==> src/rtl/bank_wb_issuer_if.sv <==
// Writeback-pair bus for bank_wb_issuer: pair input handshake, banked regfile write ports, occupancy.
// master drives the pair input side; slave is the issuer itself.
interface bank_wb_issuer_if #(
    parameter int WIDTH = 32,
    parameter int DEPTH = 4
);
    localparam int CW = $clog2(DEPTH) + 1;

    logic             in_valid_i;
    logic             in_ready_o;
    logic             we0_i;
    logic [4:0]       wa0_i;
    logic [WIDTH-1:0] wd0_i;
    logic             we1_i;
    logic [4:0]       wa1_i;
    logic [WIDTH-1:0] wd1_i;
    logic             we0_o;
    logic [4:0]       wa0_o;
    logic [WIDTH-1:0] wd0_o;
    logic             we1_o;
    logic [4:0]       wa1_o;
    logic [WIDTH-1:0] wd1_o;
    logic [CW-1:0]    count_o;
    logic             empty_o;

    modport master (
        output in_valid_i, we0_i, wa0_i, wd0_i, we1_i, wa1_i, wd1_i,
        input  in_ready_o, we0_o, wa0_o, wd0_o, we1_o, wa1_o, wd1_o, count_o, empty_o
    );

    modport slave (
        input  in_valid_i, we0_i, wa0_i, wd0_i, we1_i, wa1_i, wd1_i,
        output in_ready_o, we0_o, wa0_o, wd0_o, we1_o, wa1_o, wd1_o, count_o, empty_o
    );
endinterface

==> src/rtl/bank_wb_issuer.sv <==
// Queues writeback pairs and issues them onto two banked regfile ports (even/odd address).
// Optional same-cycle bypass on an empty queue is enabled by defining BANK_WB_BYPASS_EN.
module bank_wb_issuer #(
    parameter int WIDTH = 32,
    parameter int DEPTH = 4
) (
    input logic               clk,
    input logic               rst,
    bank_wb_issuer_if.slave   bus
);
    localparam int PW = $clog2(DEPTH);
    localparam int CW = PW + 1;
    localparam logic [CW-1:0] DEPTH_C = CW'(DEPTH);

    logic [PW-1:0]    rd_ptr_q, wr_ptr_q;
    logic [CW-1:0]    count_q;
    logic [DEPTH-1:0] live0_q, live1_q;
    logic [4:0]       wa0_q [DEPTH];
    logic [WIDTH-1:0] wd0_q [DEPTH];
    logic [4:0]       wa1_q [DEPTH];
    logic [WIDTH-1:0] wd1_q [DEPTH];

    logic             in_live0, in_live1, accept;
    logic             head_valid, h_live0, h_live1, head_conflict, pop;
    logic             push, push_live0, push_live1;
    logic             iss0, iss1;
    logic [4:0]       iss0_wa, iss1_wa;
    logic [WIDTH-1:0] iss0_wd, iss1_wd;

    assign in_live0      = bus.we0_i & (|bus.wa0_i);
    assign in_live1      = bus.we1_i & (|bus.wa1_i);
    assign accept        = bus.in_valid_i & bus.in_ready_o;

    assign head_valid    = (count_q != '0);
    assign h_live0       = head_valid & live0_q[rd_ptr_q];
    assign h_live1       = head_valid & live1_q[rd_ptr_q];
    assign head_conflict = h_live0 & h_live1 & (wa0_q[rd_ptr_q][0] == wa1_q[rd_ptr_q][0]);
    assign pop           = head_valid & ~head_conflict;

    // Pick which slots issue this cycle; a same-bank head pair issues slot0 first.
    always_comb begin
        iss0       = h_live0;
        iss0_wa    = wa0_q[rd_ptr_q];
        iss0_wd    = wd0_q[rd_ptr_q];
        iss1       = h_live1 & ~head_conflict;
        iss1_wa    = wa1_q[rd_ptr_q];
        iss1_wd    = wd1_q[rd_ptr_q];
        push       = accept & (in_live0 | in_live1);
        push_live0 = in_live0;
        push_live1 = in_live1;
`ifdef BANK_WB_BYPASS_EN
        if (accept && !head_valid && (in_live0 || in_live1)) begin
            iss0    = in_live0;
            iss0_wa = bus.wa0_i;
            iss0_wd = bus.wd0_i;
            iss1_wa = bus.wa1_i;
            iss1_wd = bus.wd1_i;
            if (in_live0 && in_live1 && (bus.wa0_i[0] == bus.wa1_i[0])) begin
                iss1       = 1'b0;
                push       = 1'b1;
                push_live0 = 1'b0;
            end else begin
                iss1       = in_live1;
                push       = 1'b0;
            end
        end
`endif
    end

    // Route each issuing slot to the port of its bank; idle ports drive zeros.
    always_comb begin
        bus.we0_o = 1'b0;
        bus.wa0_o = '0;
        bus.wd0_o = '0;
        bus.we1_o = 1'b0;
        bus.wa1_o = '0;
        bus.wd1_o = '0;
        if (iss0) begin
            if (iss0_wa[0]) begin
                bus.we1_o = 1'b1;
                bus.wa1_o = iss0_wa;
                bus.wd1_o = iss0_wd;
            end else begin
                bus.we0_o = 1'b1;
                bus.wa0_o = iss0_wa;
                bus.wd0_o = iss0_wd;
            end
        end
        if (iss1) begin
            if (iss1_wa[0]) begin
                bus.we1_o = 1'b1;
                bus.wa1_o = iss1_wa;
                bus.wd1_o = iss1_wd;
            end else begin
                bus.we0_o = 1'b1;
                bus.wa0_o = iss1_wa;
                bus.wd0_o = iss1_wd;
            end
        end
    end

    // A conflicting head keeps its entry and only drops slot0, so slot1 issues next cycle.
    always_ff @(posedge clk or posedge rst) begin
        if (rst) begin
            rd_ptr_q <= '0;
            wr_ptr_q <= '0;
            count_q  <= '0;
            live0_q  <= '0;
            live1_q  <= '0;
        end else begin
            if (push) begin
                live0_q[wr_ptr_q] <= push_live0;
                live1_q[wr_ptr_q] <= push_live1;
                wr_ptr_q          <= wr_ptr_q + PW'(1);
            end
            if (pop) begin
                rd_ptr_q <= rd_ptr_q + PW'(1);
            end else if (head_conflict) begin
                live0_q[rd_ptr_q] <= 1'b0;
            end
            count_q <= count_q + CW'(push) - CW'(pop);
        end
    end

    always_ff @(posedge clk) begin
        if (push) begin
            wa0_q[wr_ptr_q] <= bus.wa0_i;
            wd0_q[wr_ptr_q] <= bus.wd0_i;
            wa1_q[wr_ptr_q] <= bus.wa1_i;
            wd1_q[wr_ptr_q] <= bus.wd1_i;
        end
    end

    assign bus.in_ready_o = (count_q < DEPTH_C);
    assign bus.count_o    = count_q;
    assign bus.empty_o    = (count_q == '0);
endmodule

==> src/flat_wrapper.sv <==
// flat-port wrapper written by rule: the top's interface ports become plain ports
module bank_wb_issuer_flat 
#(
    parameter int WIDTH = 32,
    parameter int DEPTH = 4
)
  (clk, rst, bus_in_valid_i, bus_we0_i, bus_wa0_i, bus_wd0_i, bus_we1_i, bus_wa1_i, bus_wd1_i, bus_in_ready_o, bus_we0_o, bus_wa0_o, bus_wd0_o, bus_we1_o, bus_wa1_o, bus_wd1_o, bus_count_o, bus_empty_o);
  bank_wb_issuer_if #(.WIDTH(WIDTH), .DEPTH(DEPTH)) bus_i ();
  input logic clk;
  input logic rst;
  input wire logic [$bits(bus_i.in_valid_i)-1:0] bus_in_valid_i;
  input wire logic [$bits(bus_i.we0_i)-1:0] bus_we0_i;
  input wire logic [$bits(bus_i.wa0_i)-1:0] bus_wa0_i;
  input wire logic [$bits(bus_i.wd0_i)-1:0] bus_wd0_i;
  input wire logic [$bits(bus_i.we1_i)-1:0] bus_we1_i;
  input wire logic [$bits(bus_i.wa1_i)-1:0] bus_wa1_i;
  input wire logic [$bits(bus_i.wd1_i)-1:0] bus_wd1_i;
  output wire logic [$bits(bus_i.in_ready_o)-1:0] bus_in_ready_o;
  output wire logic [$bits(bus_i.we0_o)-1:0] bus_we0_o;
  output wire logic [$bits(bus_i.wa0_o)-1:0] bus_wa0_o;
  output wire logic [$bits(bus_i.wd0_o)-1:0] bus_wd0_o;
  output wire logic [$bits(bus_i.we1_o)-1:0] bus_we1_o;
  output wire logic [$bits(bus_i.wa1_o)-1:0] bus_wa1_o;
  output wire logic [$bits(bus_i.wd1_o)-1:0] bus_wd1_o;
  output wire logic [$bits(bus_i.count_o)-1:0] bus_count_o;
  output wire logic [$bits(bus_i.empty_o)-1:0] bus_empty_o;
  assign bus_i.in_valid_i = bus_in_valid_i;
  assign bus_i.we0_i = bus_we0_i;
  assign bus_i.wa0_i = bus_wa0_i;
  assign bus_i.wd0_i = bus_wd0_i;
  assign bus_i.we1_i = bus_we1_i;
  assign bus_i.wa1_i = bus_wa1_i;
  assign bus_i.wd1_i = bus_wd1_i;
  assign bus_in_ready_o = bus_i.in_ready_o;
  assign bus_we0_o = bus_i.we0_o;
  assign bus_wa0_o = bus_i.wa0_o;
  assign bus_wd0_o = bus_i.wd0_o;
  assign bus_we1_o = bus_i.we1_o;
  assign bus_wa1_o = bus_i.wa1_o;
  assign bus_wd1_o = bus_i.wd1_o;
  assign bus_count_o = bus_i.count_o;
  assign bus_empty_o = bus_i.empty_o;
  bank_wb_issuer #(.WIDTH(WIDTH), .DEPTH(DEPTH)) u_core (.clk(clk), .rst(rst), .bus(bus_i));
endmodule
==> config.mk <==
export PLATFORM = ihp-sg13g2
export DESIGN_NAME = bank_wb_issuer_flat
export DESIGN_NICKNAME = d
export VERILOG_FILES = /design/src/rtl/bank_wb_issuer_if.sv /design/src/rtl/bank_wb_issuer.sv /design/src/flat_wrapper.sv
export SDC_FILE = /design/constraint.sdc
export NUM_CORES = 1
export LEC_CHECK = 0
export BUFFER_PORTS_ARGS = -buffer_cell sg13g2_buf_2
export CAP_MARGIN = 20
export CORE_ASPECT_RATIO = 0.6
export CORE_UTILIZATION = 45
export CTS_CLUSTER_DIAMETER = 80
export DETAILED_ROUTE_END_ITERATION = 10
export PLACE_DENSITY_LB_ADDON = 0.2
export RECOVER_POWER = 50
export SLEW_MARGIN = 20
export SYNTH_ARGS = -nofsm -noshare
export SYNTH_HDL_FRONTEND = slang
export SYNTH_SLANG_ARGS = --single-unit
==> constraint.sdc <==
create_clock -name clk -period 1.24 [get_ports clk]
set_input_delay 0.124 -clock clk [delete_from_list [all_inputs] [get_ports clk]]
set_output_delay 0.124 -clock clk [all_outputs]
set_load 0.02 [all_outputs]
==> ihp-sg13g2_excerpts/config.mk <==
# Excerpt of ihp-sg13g2/config.mk
# The design's config.mk overrides what is set with ?=.
export DONT_USE_CELLS += \
sg13g2_lgcp_1 \
sg13g2_sighold \
sg13g2_slgcp_1 \
sg13g2_dfrbp_2
export CORE_MARGIN ?= 17.5
export PLACE_DENSITY ?= 0.65
export MIN_ROUTING_LAYER    ?= Metal2
export MAX_ROUTING_LAYER    ?= Metal5
==> ihp-sg13g2_excerpts/tech.lef <==
# Excerpt of ihp-sg13g2/lef/sg13g2_tech.lef
LAYER Metal1
  TYPE ROUTING ;
  DIRECTION HORIZONTAL ;
  PITCH 0.42 ;
  WIDTH 0.16 ;
END Metal1
LAYER Metal2
  TYPE ROUTING ;
  DIRECTION VERTICAL ;
  PITCH 0.48 ;
  WIDTH 0.20 ;
END Metal2
LAYER Metal3
  TYPE ROUTING ;
  DIRECTION HORIZONTAL ;
  PITCH 0.42 ;
  WIDTH 0.20 ;
END Metal3
LAYER Metal4
  TYPE ROUTING ;
  DIRECTION VERTICAL ;
  PITCH 0.48 ;
  WIDTH 0.20 ;
END Metal4
LAYER Metal5
  TYPE ROUTING ;
  DIRECTION HORIZONTAL ;
  PITCH 0.42 ;
  WIDTH 0.20 ;
END Metal5
# Excerpt of ihp-sg13g2/lef/sg13g2_stdcell.lef
SITE CoreSite
  CLASS CORE ;
  SIZE 0.48 BY 3.78 ;
END CoreSite
==> ihp-sg13g2_excerpts/setRC.tcl <==
# Excerpt of ihp-sg13g2/setRC.tcl
# Resistance in kohm and capacitance in pF, per um of wire. Final timing uses extracted values instead.
set_layer_rc -layer Metal2 -resistance 2.53519E-03 -capacitance 1.69121E-04
set_layer_rc -layer Metal3 -resistance 1.54329E-03 -capacitance 1.82832E-04
set_layer_rc -layer Metal4 -resistance 6.31424E-04 -capacitance 1.66454E-04
set_layer_rc -layer Metal5 -resistance 6.84051E-04 -capacitance 8.57431E-05
set_wire_rc -signal -resistance 2.07259E-03 -capacitance 1.73072E-04
set_wire_rc -clock -resistance 2.48603E-03 -capacitance 1.44812E-04
==> ihp-sg13g2_excerpts/cells.lib <==
/* Excerpt of the cell library that the flow read, with its values unchanged. It holds, for a
   selection of cell families, the type with the most instances after synthesis of run 1. Some cells
   of the worst setup path after layout of run 1 are included. Some of that path's arcs have their
   delay table, in full. Where several tables fit an arc's edges, the slowest sets its delay; tables
   that set no delay on this path are left out. Other cells, attributes and tables are omitted. */
/* ihp-sg13g2/lib/sg13g2_stdcell_typ_1p20V_25C.lib */
library (sg13g2_stdcell_typ_1p20V_25C) {
  delay_model : table_lookup;
  capacitive_load_unit (1,pf);
  leakage_power_unit : "1pW";
  time_unit : "1ns";
  voltage_unit : "1V";
  input_threshold_pct_fall : 50;
  input_threshold_pct_rise : 50;
  nom_temperature : 25;
  nom_voltage : 1.2;
  output_threshold_pct_fall : 50;
  output_threshold_pct_rise : 50;
  slew_lower_threshold_pct_fall : 20;
  slew_lower_threshold_pct_rise : 20;
  slew_upper_threshold_pct_fall : 80;
  slew_upper_threshold_pct_rise : 80;
  operating_conditions (sg13g2_stdcell_typ_1p20V_25C) {
    process : 1;
    temperature : 25;
    voltage : 1.2;
  }
  lu_table_template (TIMING_DELAY_7x7ds1) {
    variable_1 : input_net_transition;
    variable_2 : total_output_net_capacitance;
  }
  cell (sg13g2_buf_1) {
    area : 7.2576;
    pin (X) {
      direction : "output";
      function : "A";
      max_capacitance : 0.3;
      timing () {
        related_pin : "A";
        timing_sense : positive_unate;
        timing_type : combinational;
        cell_rise (TIMING_DELAY_7x7ds1) {
          index_1 ("0.0186, 0.0966, 0.174, 0.3294, 0.6408, 1.263, 2.5074");
          index_2 ("0.001, 0.0234, 0.039, 0.0648, 0.108, 0.18, 0.3");
          values ( \
            "0.0497009, 0.115315, 0.158891, 0.230819, 0.350969, 0.551218, 0.884669", \
            "0.0829743, 0.149228, 0.192875, 0.26469, 0.385024, 0.585176, 0.91895", \
            "0.103788, 0.170779, 0.214343, 0.286279, 0.406452, 0.606907, 0.940268", \
            "0.132908, 0.202704, 0.246186, 0.317797, 0.437829, 0.63809, 0.971759", \
            "0.172056, 0.249008, 0.292117, 0.363637, 0.483223, 0.683356, 1.01661", \
            "0.224761, 0.315172, 0.358203, 0.429152, 0.5489, 0.747993, 1.08054", \
            "0.295565, 0.406667, 0.45348, 0.525325, 0.64542, 0.845755, 1.1786" \
          );
        }
      }
    }
    pin (A) {
      direction : "input";
      capacitance : 0.00226339;
    }
  }
  cell (sg13g2_dfrbpq_1) {
    area : 48.9888;
    cell_leakage_power : 510.516;
    pin (Q) {
      direction : "output";
      function : "IQ";
      max_capacitance : 0.3;
      timing () {
        related_pin : "CLK";
        timing_sense : non_unate;
        timing_type : rising_edge;
        cell_rise (TIMING_DELAY_7x7ds1) {
          index_1 ("0.0186, 0.0966, 0.174, 0.3294, 0.6408, 1.263, 2.5074");
          index_2 ("0.001, 0.0234, 0.039, 0.0648, 0.108, 0.18, 0.3");
          values ( \
            "0.156312, 0.221556, 0.264872, 0.336742, 0.456284, 0.655461, 0.98727", \
            "0.193883, 0.259702, 0.303134, 0.374646, 0.494267, 0.693571, 1.02603", \
            "0.219552, 0.28525, 0.328671, 0.400172, 0.519756, 0.718981, 1.05283", \
            "0.258003, 0.323679, 0.367198, 0.438686, 0.558207, 0.75734, 1.0894", \
            "0.313349, 0.378983, 0.422406, 0.494019, 0.613563, 0.812697, 1.14462", \
            "0.389671, 0.455303, 0.498808, 0.570266, 0.689911, 0.889149, 1.22102", \
            "0.492522, 0.55849, 0.601935, 0.673454, 0.793027, 0.992345, 1.32417" \
          );
        }
      }
    }
    pin (CLK) {
      direction : "input";
      capacitance : 0.00276968;
    }
    pin (D) {
      direction : "input";
      capacitance : 0.00141962;
    }
    pin (RESET_B) {
      direction : "input";
      capacitance : 0.00508666;
    }
    ff (IQ,IQN) {
      clear : "RESET_B'";
      clocked_on : "CLK";
      next_state : "D";
    }
  }
  cell (sg13g2_inv_1) {
    area : 5.4432;
    cell_leakage_power : 63.0032;
    pin (Y) {
      direction : "output";
      function : "!(A)";
      max_capacitance : 0.3;
    }
    pin (A) {
      direction : "input";
      capacitance : 0.00286745;
    }
  }
  cell (sg13g2_mux2_1) {
    area : 18.144;
    cell_leakage_power : 246.339;
    pin (X) {
      direction : "output";
      function : "(!S*A0)+(S*A1)";
      max_capacitance : 0.3;
    }
    pin (A0) {
      direction : "input";
      capacitance : 0.00278055;
    }
    pin (A1) {
      direction : "input";
      capacitance : 0.00288461;
    }
    pin (S) {
      direction : "input";
      capacitance : 0.00505031;
    }
  }
  cell (sg13g2_mux4_1) {
    area : 38.1024;
    pin (X) {
      direction : "output";
      function : "(A0*(!S0*!S1))+(A1*(S0*!S1))+(A2*(!S0*S1))+(A3*(S0*S1))";
      max_capacitance : 0.3;
      timing () {
        related_pin : "S0";
        timing_sense : negative_unate;
        timing_type : combinational;
        when : "(A2 * !A3 * S1)";
        cell_fall (TIMING_DELAY_7x7ds1) {
          index_1 ("0.0186, 0.0966, 0.174, 0.3294, 0.6408, 1.263, 2.5074");
          index_2 ("0.001, 0.0234, 0.039, 0.0648, 0.108, 0.18, 0.3");
          values ( \
            "0.194835, 0.275779, 0.316005, 0.376246, 0.473544, 0.633285, 0.898353", \
            "0.234428, 0.315231, 0.355565, 0.416041, 0.513167, 0.672991, 0.938279", \
            "0.259685, 0.3404, 0.380296, 0.440952, 0.538142, 0.697789, 0.963171", \
            "0.296848, 0.377372, 0.417106, 0.477745, 0.574825, 0.734406, 0.999884", \
            "0.352369, 0.433161, 0.472763, 0.533236, 0.630368, 0.789764, 1.05485", \
            "0.432988, 0.514317, 0.554269, 0.61458, 0.711835, 0.871289, 1.13639", \
            "0.545097, 0.628162, 0.66899, 0.729649, 0.827378, 0.987331, 1.25271" \
          );
        }
      }
    }
    pin (A0) {
      direction : "input";
      capacitance : 0.0027824;
    }
    pin (A1) {
      direction : "input";
      capacitance : 0.00275974;
    }
    pin (A2) {
      direction : "input";
      capacitance : 0.00278105;
    }
    pin (A3) {
      direction : "input";
      capacitance : 0.00284281;
    }
    pin (S0) {
      direction : "input";
      capacitance : 0.00824878;
    }
    pin (S1) {
      direction : "input";
      capacitance : 0.00501805;
    }
  }
}
==> The excerpt's cells in the synthesized netlist of run 1 <==
{ "synth_cells_by_type": {"columns": ["cell", "count", "area_um2"], "rows": [
  ["dfrbpq_1", 311, 15235.5],
  ["mux2_1", 301, 5461.3],
  ["inv_1", 80, 435.5],
  ["mux4_1", 76, 2895.8],
  ["buf_1", 17, 123.4],
  ["types not in the excerpt (25)", 199, 2577.4],
  ["all cells", 984, 26728.8]
]} }

==> Cell delays on the worst setup path of the routed design of run 1 <==
Extracted parasitics: loads include the wires, and delays are computed at the effective capacitance, not at the whole load.
{ "layout_path_start": {"path_type": "register to output", "launch_clk_at_ns": 0.2653} }
{ "layout_arcs": {"columns": ["cell", "arc", "edge_in_out", "input_wire_delay_ns", "input_slew_ns", "output_load_pF", "cell_delay_ns"], "rows": [
  ["dfrbpq_1", "CLK -> Q", "rise -> rise", 0.0000, 0.0243, 0.0090, 0.1822],
  ["buf_8", "A -> X", "rise -> rise", 0.0000, 0.0461, 0.0624, 0.0925],
  ["mux4_1", "S0 -> X", "rise -> fall", 0.0022, 0.0439, 0.0275, 0.2988],
  ["buf_2", "A -> X", "fall -> fall", 0.0006, 0.1102, 0.0096, 0.1133],
  ["nor2b_2", "A -> Y", "fall -> rise", 0.0002, 0.0303, 0.0151, 0.0762],
  ["buf_8", "A -> X", "rise -> rise", 0.0002, 0.0782, 0.0464, 0.1022],
  ["buf_8", "A -> X", "rise -> rise", 0.0013, 0.0374, 0.0771, 0.0941],
  ["buf_1", "A -> X", "rise -> rise", 0.0018, 0.0506, 0.0157, 0.1066],
  ["a22oi_1", "B1 -> Y", "rise -> fall", 0.0000, 0.0721, 0.0042, 0.0712],
  ["inv_1", "A -> Y", "fall -> rise", 0.0000, 0.0670, 0.0066, 0.0522],
  ["buf_2", "A -> X", "rise -> rise", 0.0001, 0.0424, 0.0244, 0.1033]
]} }
{ "layout_capture": {"arrival_time_ns": 1.5648, "required_ns": 1.1160, "slack_ns": -0.4488} }

==> results.json, run 1 <==
{
  "outcome": "finished with violations",
  "violations": "negative setup slack",
  "diodes": 0,
  "setup_viol": 303,
  "syn_inst": 984,
  "ys_seq_elements": 311,
  "synth_simple_gate_area_share": 0.0151,
  "max_stage_delay_ns": 0.30,
  "setup_tns_ns": -37.25,
  "fin_crit_sh": 1.36,
  "crit_start": "u_core.rd_ptr_q[0]$_DFFE_PP0P_",
  "crit_path_end_kind": "output port",
  "p_clk_frac": 0.174,
  "regToRegEndpoint": "u_core.bus.count_o[1]$_DFF_PP0_",
  "die_w_um": 350,
  "crit_required_ns": 1.12,
  "num_vias": 9279,
  "drtAntennaViolNets": 0,
  "io_pins": 160,
  "ctsHoldBuffers": 0,
  "seqPwrFrac": 0.443,
  "clk_latency_ns": 0.27,
  "reg2reg_depth": 8,
  "grt_setup_unrepaired": "yes",
  "instances_no_fill": 1621,
  "clock_tree.root_cell": "buf_16",
  "drive_gt1_frac": 0.223,
  "ys_warn_count": 1,
  "holdWs_ns": 0.0720,
  "gp_congestion": 0.553,
  "period_needed_ns": 1.69,
  "synth_cell_type_count": 30,
  "netSwitchingFraction": 0.250,
  "dieArea_um2": 78200,
  "synth_comb_area_leader": "multiplexers",
  "holdCritPathClass": "input pin to flip-flop",
  "place_area_um2": 31400,
  "cp_num_buf_inv": 7,
  "wire_per_inst_um": 32.5,
  "antenna_found_initial": 0,
  "htree_levels": 3,
  "dp_hpwl_um": 40100,
  "die_h_um": 224,
  "min_from": "bus_wd1_i[20]",
  "ir_worst_vdd_mv": 26.2,
  "synth-xor-area-share": 0.00272,
  "drtIter0Drc": 317,
  "drc": 0,
  "critPathMaxFanout": 8,
  "cts_sinks": 311,
  "hold_viol": 0,
  "crit_type": "flip-flop to output port",
  "viasPerCell": 5.72,
  "drt-metal2-wl_um": 26700,
  "slew-limit-headroom": 0.895,
  "stdcell_area_um2": 35800,
  "final_core_util": 0.616,
  "grt_first_pass_wirelength_um": 78200,
  "synth_area_um2": 26700,
  "drv_fanout": 0,
  "first_pass_iters": 4,
  "coreArea_um2": 58100,
  "tap_cells": 0,
  "fmax_mhz": 592,
  "slowest_stage": "mux4_1",
  "totalWireLength_um": 52700,
  "syn_to_final_growth_pct": 33.9,
  "cp.arrival_ns": 1.56,
  "power.leakage_nw": 1740,
  "setup.worst_path.end": "bus_wd0_o[18]",
  "crit_family": "buffers and inverters",
  "dpl.cell_count": 1543,
  "synth.largest_area_cell": "dfrbpq_1",
  "synth_flop_cell": "dfrbpq_1",
  "synthTopCellsByCount": "dfrbpq_1, mux2_1, inv_1",
  "nFillCells": 2714,
  "rows": 49,
  "muxShareOfSynthArea": 0.313,
  "grt_max_degree": 9,
  "p_sw_mw": 12.5,
  "grt_pass1_vias": 10500,
  "cp-start-kind": "flip-flop",
  "grt_usage": 0.0865,
  "port_buffers": 158,
  "cp_common_cell": "buf_8",
  "reg2reg_from": "u_core.rd_ptr_q[0]$_DFFE_PP0P_",
  "path_clk_slew_ns": 0.03,
  "reg2reg_slack_ns": -0.13,
  "cp.depth": 10,
  "powerDensity_nw_per_um2": 1400,
  "combPwrFrac": 0.383,
  "synth.yosys.seq_area_share": 0.570,
  "p_int_mw": 37.6,
  "synth_top_cells_by_area": "dfrbpq_1, mux2_1, mux4_1, a22oi_1, inv_1",
  "fin_total_pwr_mw": 50.1,
  "place_ws_ns": -0.451,
  "fin_ws_ns": -0.449,
  "crit_chain": "buf_8, mux4_1, buf_2, nor2b_2, buf_8, buf_8, buf_1, a22oi_1, inv_1, buf_2",
  "synth_compound_area_frac": 0.0358,
  "avgSynthCellArea_um2": 27.2,
  "start_util": 0.460,
  "dr_wl_metal4_um": 576,
  "yosys.area.top_type_share": 0.570,
  "final-max-slew-violation-count": 0,
  "cts_inserted_buffers": 48,
  "drv_cap": 0,
  "worst_pin_slew_ns": 0.264,
  "overflow": 0,
  "clockBufferDepth": 3,
  "skew_ns": 0.00422,
  "nNetsFinal": 1700,
  "yosysMostFrequentCell": "dfrbpq_1",
  "tritoncts": "built",
  "wl_metal3_um": 25400
}
[cell type report]
type,count,area [µm²],share of cell area
Clock buffer,49,2220,0.0621
Clock inverter,1,5.44,0.000152
Inverter,80,455,0.0127
Multi-Input combinational cell,513,9830,0.275
Sequential cell,311,15200,0.426
Tie cell,297,2160,0.0602
Timing Repair Buffer,370,5880,0.164
[how the worst min path moves through the flow]
stage | to | cells past startpoint
floorplan | u_core.wd0_q[0][23]$_DFFE_PP_ | 1
global placement | u_core.live0_q[0]$_DFF_PP0_ | 2
detailed placement | u_core.live0_q[0]$_DFF_PP0_ | 2
CTS | u_core.wd0_q[1][4]$_DFFE_PP_ | 2
global route | u_core.wd0_q[1][7]$_DFFE_PP_ | 2
finish | u_core.wd1_q[3][20]$_DFFE_PP_ | 2
[registers in the layout (all words and copies together), names as in the netlist]
name / flops
u_core.wd1_q: 128
u_core.live1_q: 4
u_core.wd0_q: 128
u_core.live0_q: 4
u_core.bus.count_o: 3
u_core.rd_ptr_q: 2
u_core.wr_ptr_q: 2
u_core.wa0_q: 20
u_core.wa1_q: 20
[power by group through the flow]
| stage | combinational (mW) | sequential (mW) | clock (mW) |
|---|---|---|---|
| final | 19.2 | 22.2 | 8.71 |
| after global routing | 20.4 | 22.6 | 9.18 |
| after CTS | 18.1 | 22.3 | 8.83 |
| after detailed placement | 16.3 | 22.4 | 0 |
| after global placement | 16.1 | 22.3 | 0 |
| after floorplan | 11.5 | 21.6 | 0 |
[worst register-to-register path, stage delays in order (launching register included)]
cell,delay [ns]
dfrbpq_1,0.18
buf_8,0.09
mux4_1,0.30
buf_1,0.11
xnor2_1,0.12
buf_2,0.11
and3_2,0.16
or4_1,0.09
nand4_1,0.08
[per-layer routing]
metal	vias up	global-route usage	part of all wire
Metal1	4942	-	-
Metal2	4244	0.191	0.51
Metal3	91	0.157	0.48
Metal4	2	0.000804	0.011
Metal5	-	0	0.00021
[cell families (layout without fill, tap and decap cells)]
family,Yosys count,after routing
AOI/OAI and AO/OA,88,88
xor gates and xnor gates,5,5
buffers and inverters,158,500
DFF,311,311
muxes,377,377
other,2,297
and+or+nand+nor,43,43
[layout by cell type (no fill, tap or decap), drive strengths merged]
master and n:
o21ai 6, tiehi 296, mux4 76, nand3 7, and3 2, inv 81, a21oi 5, dfrbpq 311
a22oi 72, a221oi 4, buf 419, nand4 2, or3 1, or4 3, or2 2, mux2 301
tielo 1, and4 1, xnor2 5, nor2 7, nand2 5, a21o 1, nor3 1, nor2b 4
and2 8
[what timing repair did]
| item | CTS | global route |
|---|---|---|
| setup endpoints to repair | 255 | 325 |
| setup buffers | 20 | 15 |
| pin swaps | 13 | 9 |
| cloned | 0 | 0 |
| resized for setup | 110 | 77 |
No activity file was read; power rests on OpenSTA's default activity.
==> inputs of run 2 (changes only) <==
--- a/config.mk
+++ b/config.mk
@@ -12,4 +12,5 @@
 export CTS_CLUSTER_DIAMETER = 80
 export DETAILED_ROUTE_END_ITERATION = 10
+export MAX_ROUTING_LAYER = Metal4
 export PLACE_DENSITY_LB_ADDON = 0.2
 export RECOVER_POWER = 50
==> constraint.sdc (replaced) <==
create_clock -name clk -period 1.24 [get_ports clk]
set_input_delay 0.186 -clock clk [delete_from_list [all_inputs] [get_ports clk]]
set_output_delay 0.186 -clock clk [all_outputs]
set_load 0.02 [all_outputs]
==> run 2 against run 1 <==
Net effect:
- the run still ends with negative setup slack unresolved
- non-clock buffer count increased by 16
- via count is 0.61% higher
- global-route usage is 3.6 points higher
- wire length increased by 3.0%
- sequential share of layout area is 1.1 points lower
- clock power grew 1%
- clock skew grew 0.0011 ns
- critical path type unchanged
- largest cell class unchanged
- largest power group unchanged
==> results.json, run 2 (synthesis results as in run 1) <==
{
  "drtIter0Drc": 351,
  "clk_latency_ns": 0.27,
  "dp_hpwl_um": 41400,
  "htree_levels": 3,
  "combPwrFrac": 0.397,
  "netSwitchingFraction": 0.252,
  "cts_sinks": 311,
  "reg_top3": "u_core.wd0_q x128, u_core.wd1_q x128",
  "cts_inserted_buffers": 49,
  "dieArea_um2": 78200,
  "fin_ws_ns": -0.541,
  "reg2reg_depth": 9,
  "slew-limit-headroom": 0.882,
  "diodes": 0,
  "p_clk_frac": 0.171,
  "cp.arrival_ns": 1.59,
  "port_buffers": 158,
  "num_vias": 9336,
  "regArea_um2": 15200,
  "p_sw_mw": 13.0,
  "first_pass_iters": 4,
  "drv_fanout": 0,
  "gp_congestion": 0.630,
  "tritoncts": "built",
  "layout_commonest_cell": "dfrbpq_1",
  "cp_common_cell": "buf_8",
  "skew_ns": 0.00534,
  "powerDensity_nw_per_um2": 1400,
  "max_stage_delay_ns": 0.33,
  "antenna_found_initial": 0,
  "slowest_stage": "mux4_1",
  "crit_type": "flip-flop to output port",
  "clock_tree.root_cell": "buf_16",
  "cp.depth": 9,
  "coreArea_um2": 58100,
  "setup_tns_ns": -61.54,
  "die_h_um": 224,
  "seqPwrFrac": 0.432,
  "worst_pin_slew_ns": 0.297,
  "multiInputGateArea_um2": 9840,
  "fin_crit_sh": 1.44,
  "cp-start-kind": "flip-flop",
  "hold_viol": 0,
  "mostFrequentLayoutCells": "dfrbpq_1, mux2_1, tiehi, buf_2, buf_16",
  "fin_total_pwr_mw": 51.6,
  "critPathMaxFanout": 8,
  "drv_cap": 0,
  "ir_worst_vdd_mv": 15.0,
  "violations": "negative setup slack",
  "start_util": 0.460,
  "crit_path_end_kind": "output port",
  "period_needed_ns": 1.78,
  "die_w_um": 350,
  "path_clk_slew_ns": 0.02,
  "p_int_mw": 38.6,
  "totalWireLength_um": 54200,
  "drive_gt1_frac": 0.242,
  "reg2reg_from": "u_core.rd_ptr_q[0]$_DFFE_PP0P_",
  "nNetsFinal": 1717,
  "cp_num_buf_inv": 6,
  "crit_chain": "mux4_1, buf_8, buf_8, and2_2, buf_8, buf_16, a22oi_1, inv_1, buf_2",
  "syn_to_final_growth_pct": 37.6,
  "hold_depth": 2,
  "dpl.cell_count": 1536,
  "grt_pass1_vias": 10600,
  "drc": 0,
  "crit_required_ns": 1.05,
  "tap_cells": 0,
  "outcome": "finished with violations",
  "overflow": 0,
  "instances_no_fill": 1639,
  "viasPerCell": 5.70,
  "ctsHoldBuffers": 0,
  "holdCritPathClass": "input pin to flip-flop",
  "crit_family": "buffers and inverters",
  "crit_start": "u_core.rd_ptr_q[0]$_DFFE_PP0P_",
  "drtAntennaViolNets": 0,
  "wire_per_inst_um": 33.1,
  "clockBufferDepth": 3,
  "grt_setup_unrepaired": "yes",
  "grt_max_degree": 9,
  "power.leakage_nw": 1720,
  "rows": 49,
  "final-max-slew-violation-count": 0,
  "holdWs_ns": 0.133,
  "setup_viol": 361,
  "fmax_mhz": 562,
  "nFillCells": 2572,
  "grt_first_pass_wirelength_um": 80400,
  "min_from": "bus_wd1_i[27]",
  "grt_usage": 0.122,
  "io_pins": 160
}
run 2: changes by cell type in the layout (fill, tap and decap cells not counted), moves of 2 or more:
cell	before	now
buf_4	14	12
inv_2	11	28
dfrbpq_2	2	4
inv_1	70	52
buf_1	85	92
buf_16	90	108
inv_4	0	2
buf_8	77	86
dfrbpq_1	309	307
buf_2	153	138
run 2: final cells by class:
class / instances / area share
timing repair buffer: 386 / 0.184
clock buffer: 50 / 0.0611
multi-input combinational: 513 / 0.268
sequential: 311 / 0.415
tie: 297 / 0.0586
clock inverter: 2 / 0.000493
inverter: 80 / 0.0133
run 2: path summary, 6_finish.rpt:
check                                             endpoint  slack (ns)
setup / recovery                              bus_wd1_o[2]       -0.54
hold / removal               u_core.wd1_q[1][27]$_DFFE_PP_        0.13
setup reg to reg           u_core.bus.count_o[1]$_DFF_PP0_       -0.25
hold reg to reg                u_core.live0_q[2]$_DFF_PP0_        0.31
max in group asynchronous   u_core.wr_ptr_q[0]$_DFFE_PP0P_        0.58
min in group asynchronous  u_core.bus.count_o[2]$_DFF_PP0_        0.34
run 2: metrics by stage:
stage	setup WS (ns)	utilization	area [µm²]
4_1_cts	-0.555	0.613	35600
3_5_place_dp	-0.474	0.541	31500
6_report	-0.541	0.632	36800
3_3_place_gp	-0.443	0.541	31500
2_1_floorplan	-0.0741	-	29200
5_1_grt	-0.675	0.632	36800
run 2: timing repair:
item	in CTS	in global routing
resized for setup	155	78
pin swaps	24	25
setup buffers	37	21
endpoints found under the hold margin	0	0
setup endpoints to repair	332	375
run 2: power by group through the flow:
stage               Combinational, mW  Sequential, mW  Clock (mW)
finish                           20.5            22.3        8.82
floorplan                        11.8            21.6           0
CTS                              19.4            22.3        8.91
global route                     21.8            22.7        9.28
global placement                 16.5            22.3           0
detailed placement               16.7            22.4           0
run 2: layer usage:
layer | global-route usage | wire, µm | part of all wire | up-vias
Metal1 | - | - | - | 4967
Metal2 | 0.180 | 25300 | 0.47 | 4278
Metal3 | 0.174 | 28200 | 0.52 | 91
Metal4 | 0 | 740 | 0.014 | 0
Metal5 | - | 0 | 0 | -
==> inputs of run 3 (changes only) <==
Settings changed: CORE_MARGIN set to 20.
==> run 3 against run 2 <==
Net effect:
- the run still ends with negative setup slack unresolved
- sequential power is essentially flat
- utilization shrank 2.3 points
- flip-flop and latch count is the same
- worst setup slack gained 0.040 ns
- critical path depth shrank 1
- cell area shrank 3.6%
- sequential share of layout area grew 1.5 points
- via count is essentially flat
- fmax grew 2.3%
- wire length grew 1.4%
- worst hold slack lost 0.0015 ns
- largest cell class unchanged
- largest power group unchanged
==> results.json, run 3 (synthesis results as in run 1) <==
{
  "antenna_found_initial": 0,
  "syn_to_final_growth_pct": 32.7,
  "ir_worst_vdd_mv": 24.2,
  "place_ws_ns": -0.338,
  "layout_commonest_cell": "dfrbpq_1",
  "final_core_util": 0.609,
  "crit_type": "flip-flop to output port",
  "mostFrequentLayoutCells": "dfrbpq_1, mux2_1, tiehi, buf_2, buf_8",
  "viasPerCell": 5.79,
  "coreArea_um2": 58200,
  "final-max-slew-violation-count": 0,
  "gp_congestion": 0.632,
  "drv_cap": 0,
  "stdcell_area_um2": 35500,
  "start_util": 0.459,
  "drtIter0Drc": 378,
  "instances_no_fill": 1614,
  "fin_ws_ns": -0.501,
  "skew_ns": 0.00518,
  "nNetsFinal": 1693,
  "power.leakage_nw": 1770,
  "first_pass_iters": 4,
  "die_h_um": 229,
  "grt_first_pass_wirelength_um": 81200,
  "port_buffers": 158,
  "tap_cells": 0,
  "clockBufferDepth": 3,
  "holdCritPathClass": "input pin to flip-flop",
  "reg_top3": "u_core.wd0_q x128, u_core.wd1_q x128",
  "cp.arrival_ns": 1.55,
  "crit_path_end_kind": "output port",
  "worst_pin_slew_ns": 0.273,
  "die_w_um": 355,
  "cts_sinks": 311,
  "dp_hpwl_um": 42200,
  "setup_viol": 308,
  "fin_total_pwr_mw": 51.3,
  "totalWireLength_um": 55000,
  "fin_crit_sh": 1.40,
  "nFillCells": 2688,
  "fmax_mhz": 574,
  "wire_per_inst_um": 34.1,
  "rows": 49,
  "htree_levels": 3,
  "holdWs_ns": 0.132,
  "drtAntennaViolNets": 0,
  "hold_viol": 0,
  "diodes": 0,
  "cts_inserted_buffers": 48,
  "path_clk_slew_ns": 0.02,
  "overflow": 0,
  "tritoncts": "built",
  "violations": "negative setup slack",
  "cp-start-kind": "flip-flop",
  "grt_usage": 0.121,
  "drive_gt1_frac": 0.235,
  "drc": 0,
  "critPathMaxFanout": 5,
  "io_pins": 160,
  "grt_pass1_vias": 10700,
  "powerDensity_nw_per_um2": 1450,
  "clock_tree.root_cell": "buf_16",
  "outcome": "finished with violations",
  "place_area_um2": 31500,
  "dpl.cell_count": 1545,
  "crit_required_ns": 1.05,
  "ctsHoldBuffers": 0,
  "dieArea_um2": 81100,
  "setup_tns_ns": -41.09,
  "grt_setup_unrepaired": "yes",
  "period_needed_ns": 1.74,
  "num_vias": 9342,
  "grt_max_degree": 9,
  "clk_latency_ns": 0.27,
  "drv_fanout": 0,
  "slew-limit-headroom": 0.891
}
[run 3: cell types whose count changed in the layout (fill, tap and decap cells not counted), sizes merged]
cell  before  now
inv       82   81
buf      436  412
[run 3: timing repair]
item                       in CTS  in global routing
setup buffers                  10                 10
pin swaps                      31                 17
gates resized for setup       101                 66
setup endpoints to repair     335                195
[run 3: where the power goes]
| group | internal, mW | switching [mW] |
|---|---|---|
| Clock | 5.75 | 2.98 |
| Combinational | 12.0 | 8.20 |
| Sequential | 20.5 | 1.83 |
| Total | 38.3 | 13.0 |
[run 3: critical path: stages (launching register included)]
cell	delay [ns]
dfrbpq_2	0.24
mux4_1	0.32
buf_2	0.11
and2_2	0.14
buf_16	0.11
buf_8	0.07
a22oi_1	0.11
inv_1	0.06
buf_2	0.11
[run 3: cell type report]
class | instances | area [µm²] | share of cell area
tie cells | 297 | 2160 | 0.0608
multi-input cells | 513 | 9830 | 0.277
repair buffers | 363 | 5520 | 0.156
flip-flops and latches | 311 | 15200 | 0.430
inverters | 80 | 495 | 0.0140
clock inverters | 1 | 5.44 | 0.000153
clock buffers | 49 | 2220 | 0.0627
[run 3: layer usage]
layer	track usage	up-vias	wire length, µm
Metal4	0.00186	0	901
Metal3	0.169	111	28700
Metal2	0.179	4320	25400
Metal5	-	-	0
Metal1	-	4911	-
[run 3: worst paths after layout]
check	startpoint	endpoint	slack, ns	cells after the start
min in group asynchronous	rst	u_core.bus.count_o[2]$_DFF_PP0_	0.31	2
hold / removal	bus_wd0_i[17]	u_core.wd0_q[1][17]$_DFFE_PP_	0.13	2
hold reg to reg	u_core.wd0_q[3][24]$_DFFE_PP_	u_core.wd0_q[3][24]$_DFFE_PP_	0.31	1
setup / recovery	u_core.rd_ptr_q[0]$_DFFE_PP0P_	bus_wd1_o[31]	-0.50	8
setup reg to reg	u_core.rd_ptr_q[1]$_DFFE_PP0P_	u_core.bus.count_o[0]$_DFF_PP0_	-0.19	9
max in group asynchronous	rst	u_core.live0_q[2]$_DFF_PP0_	0.62	3
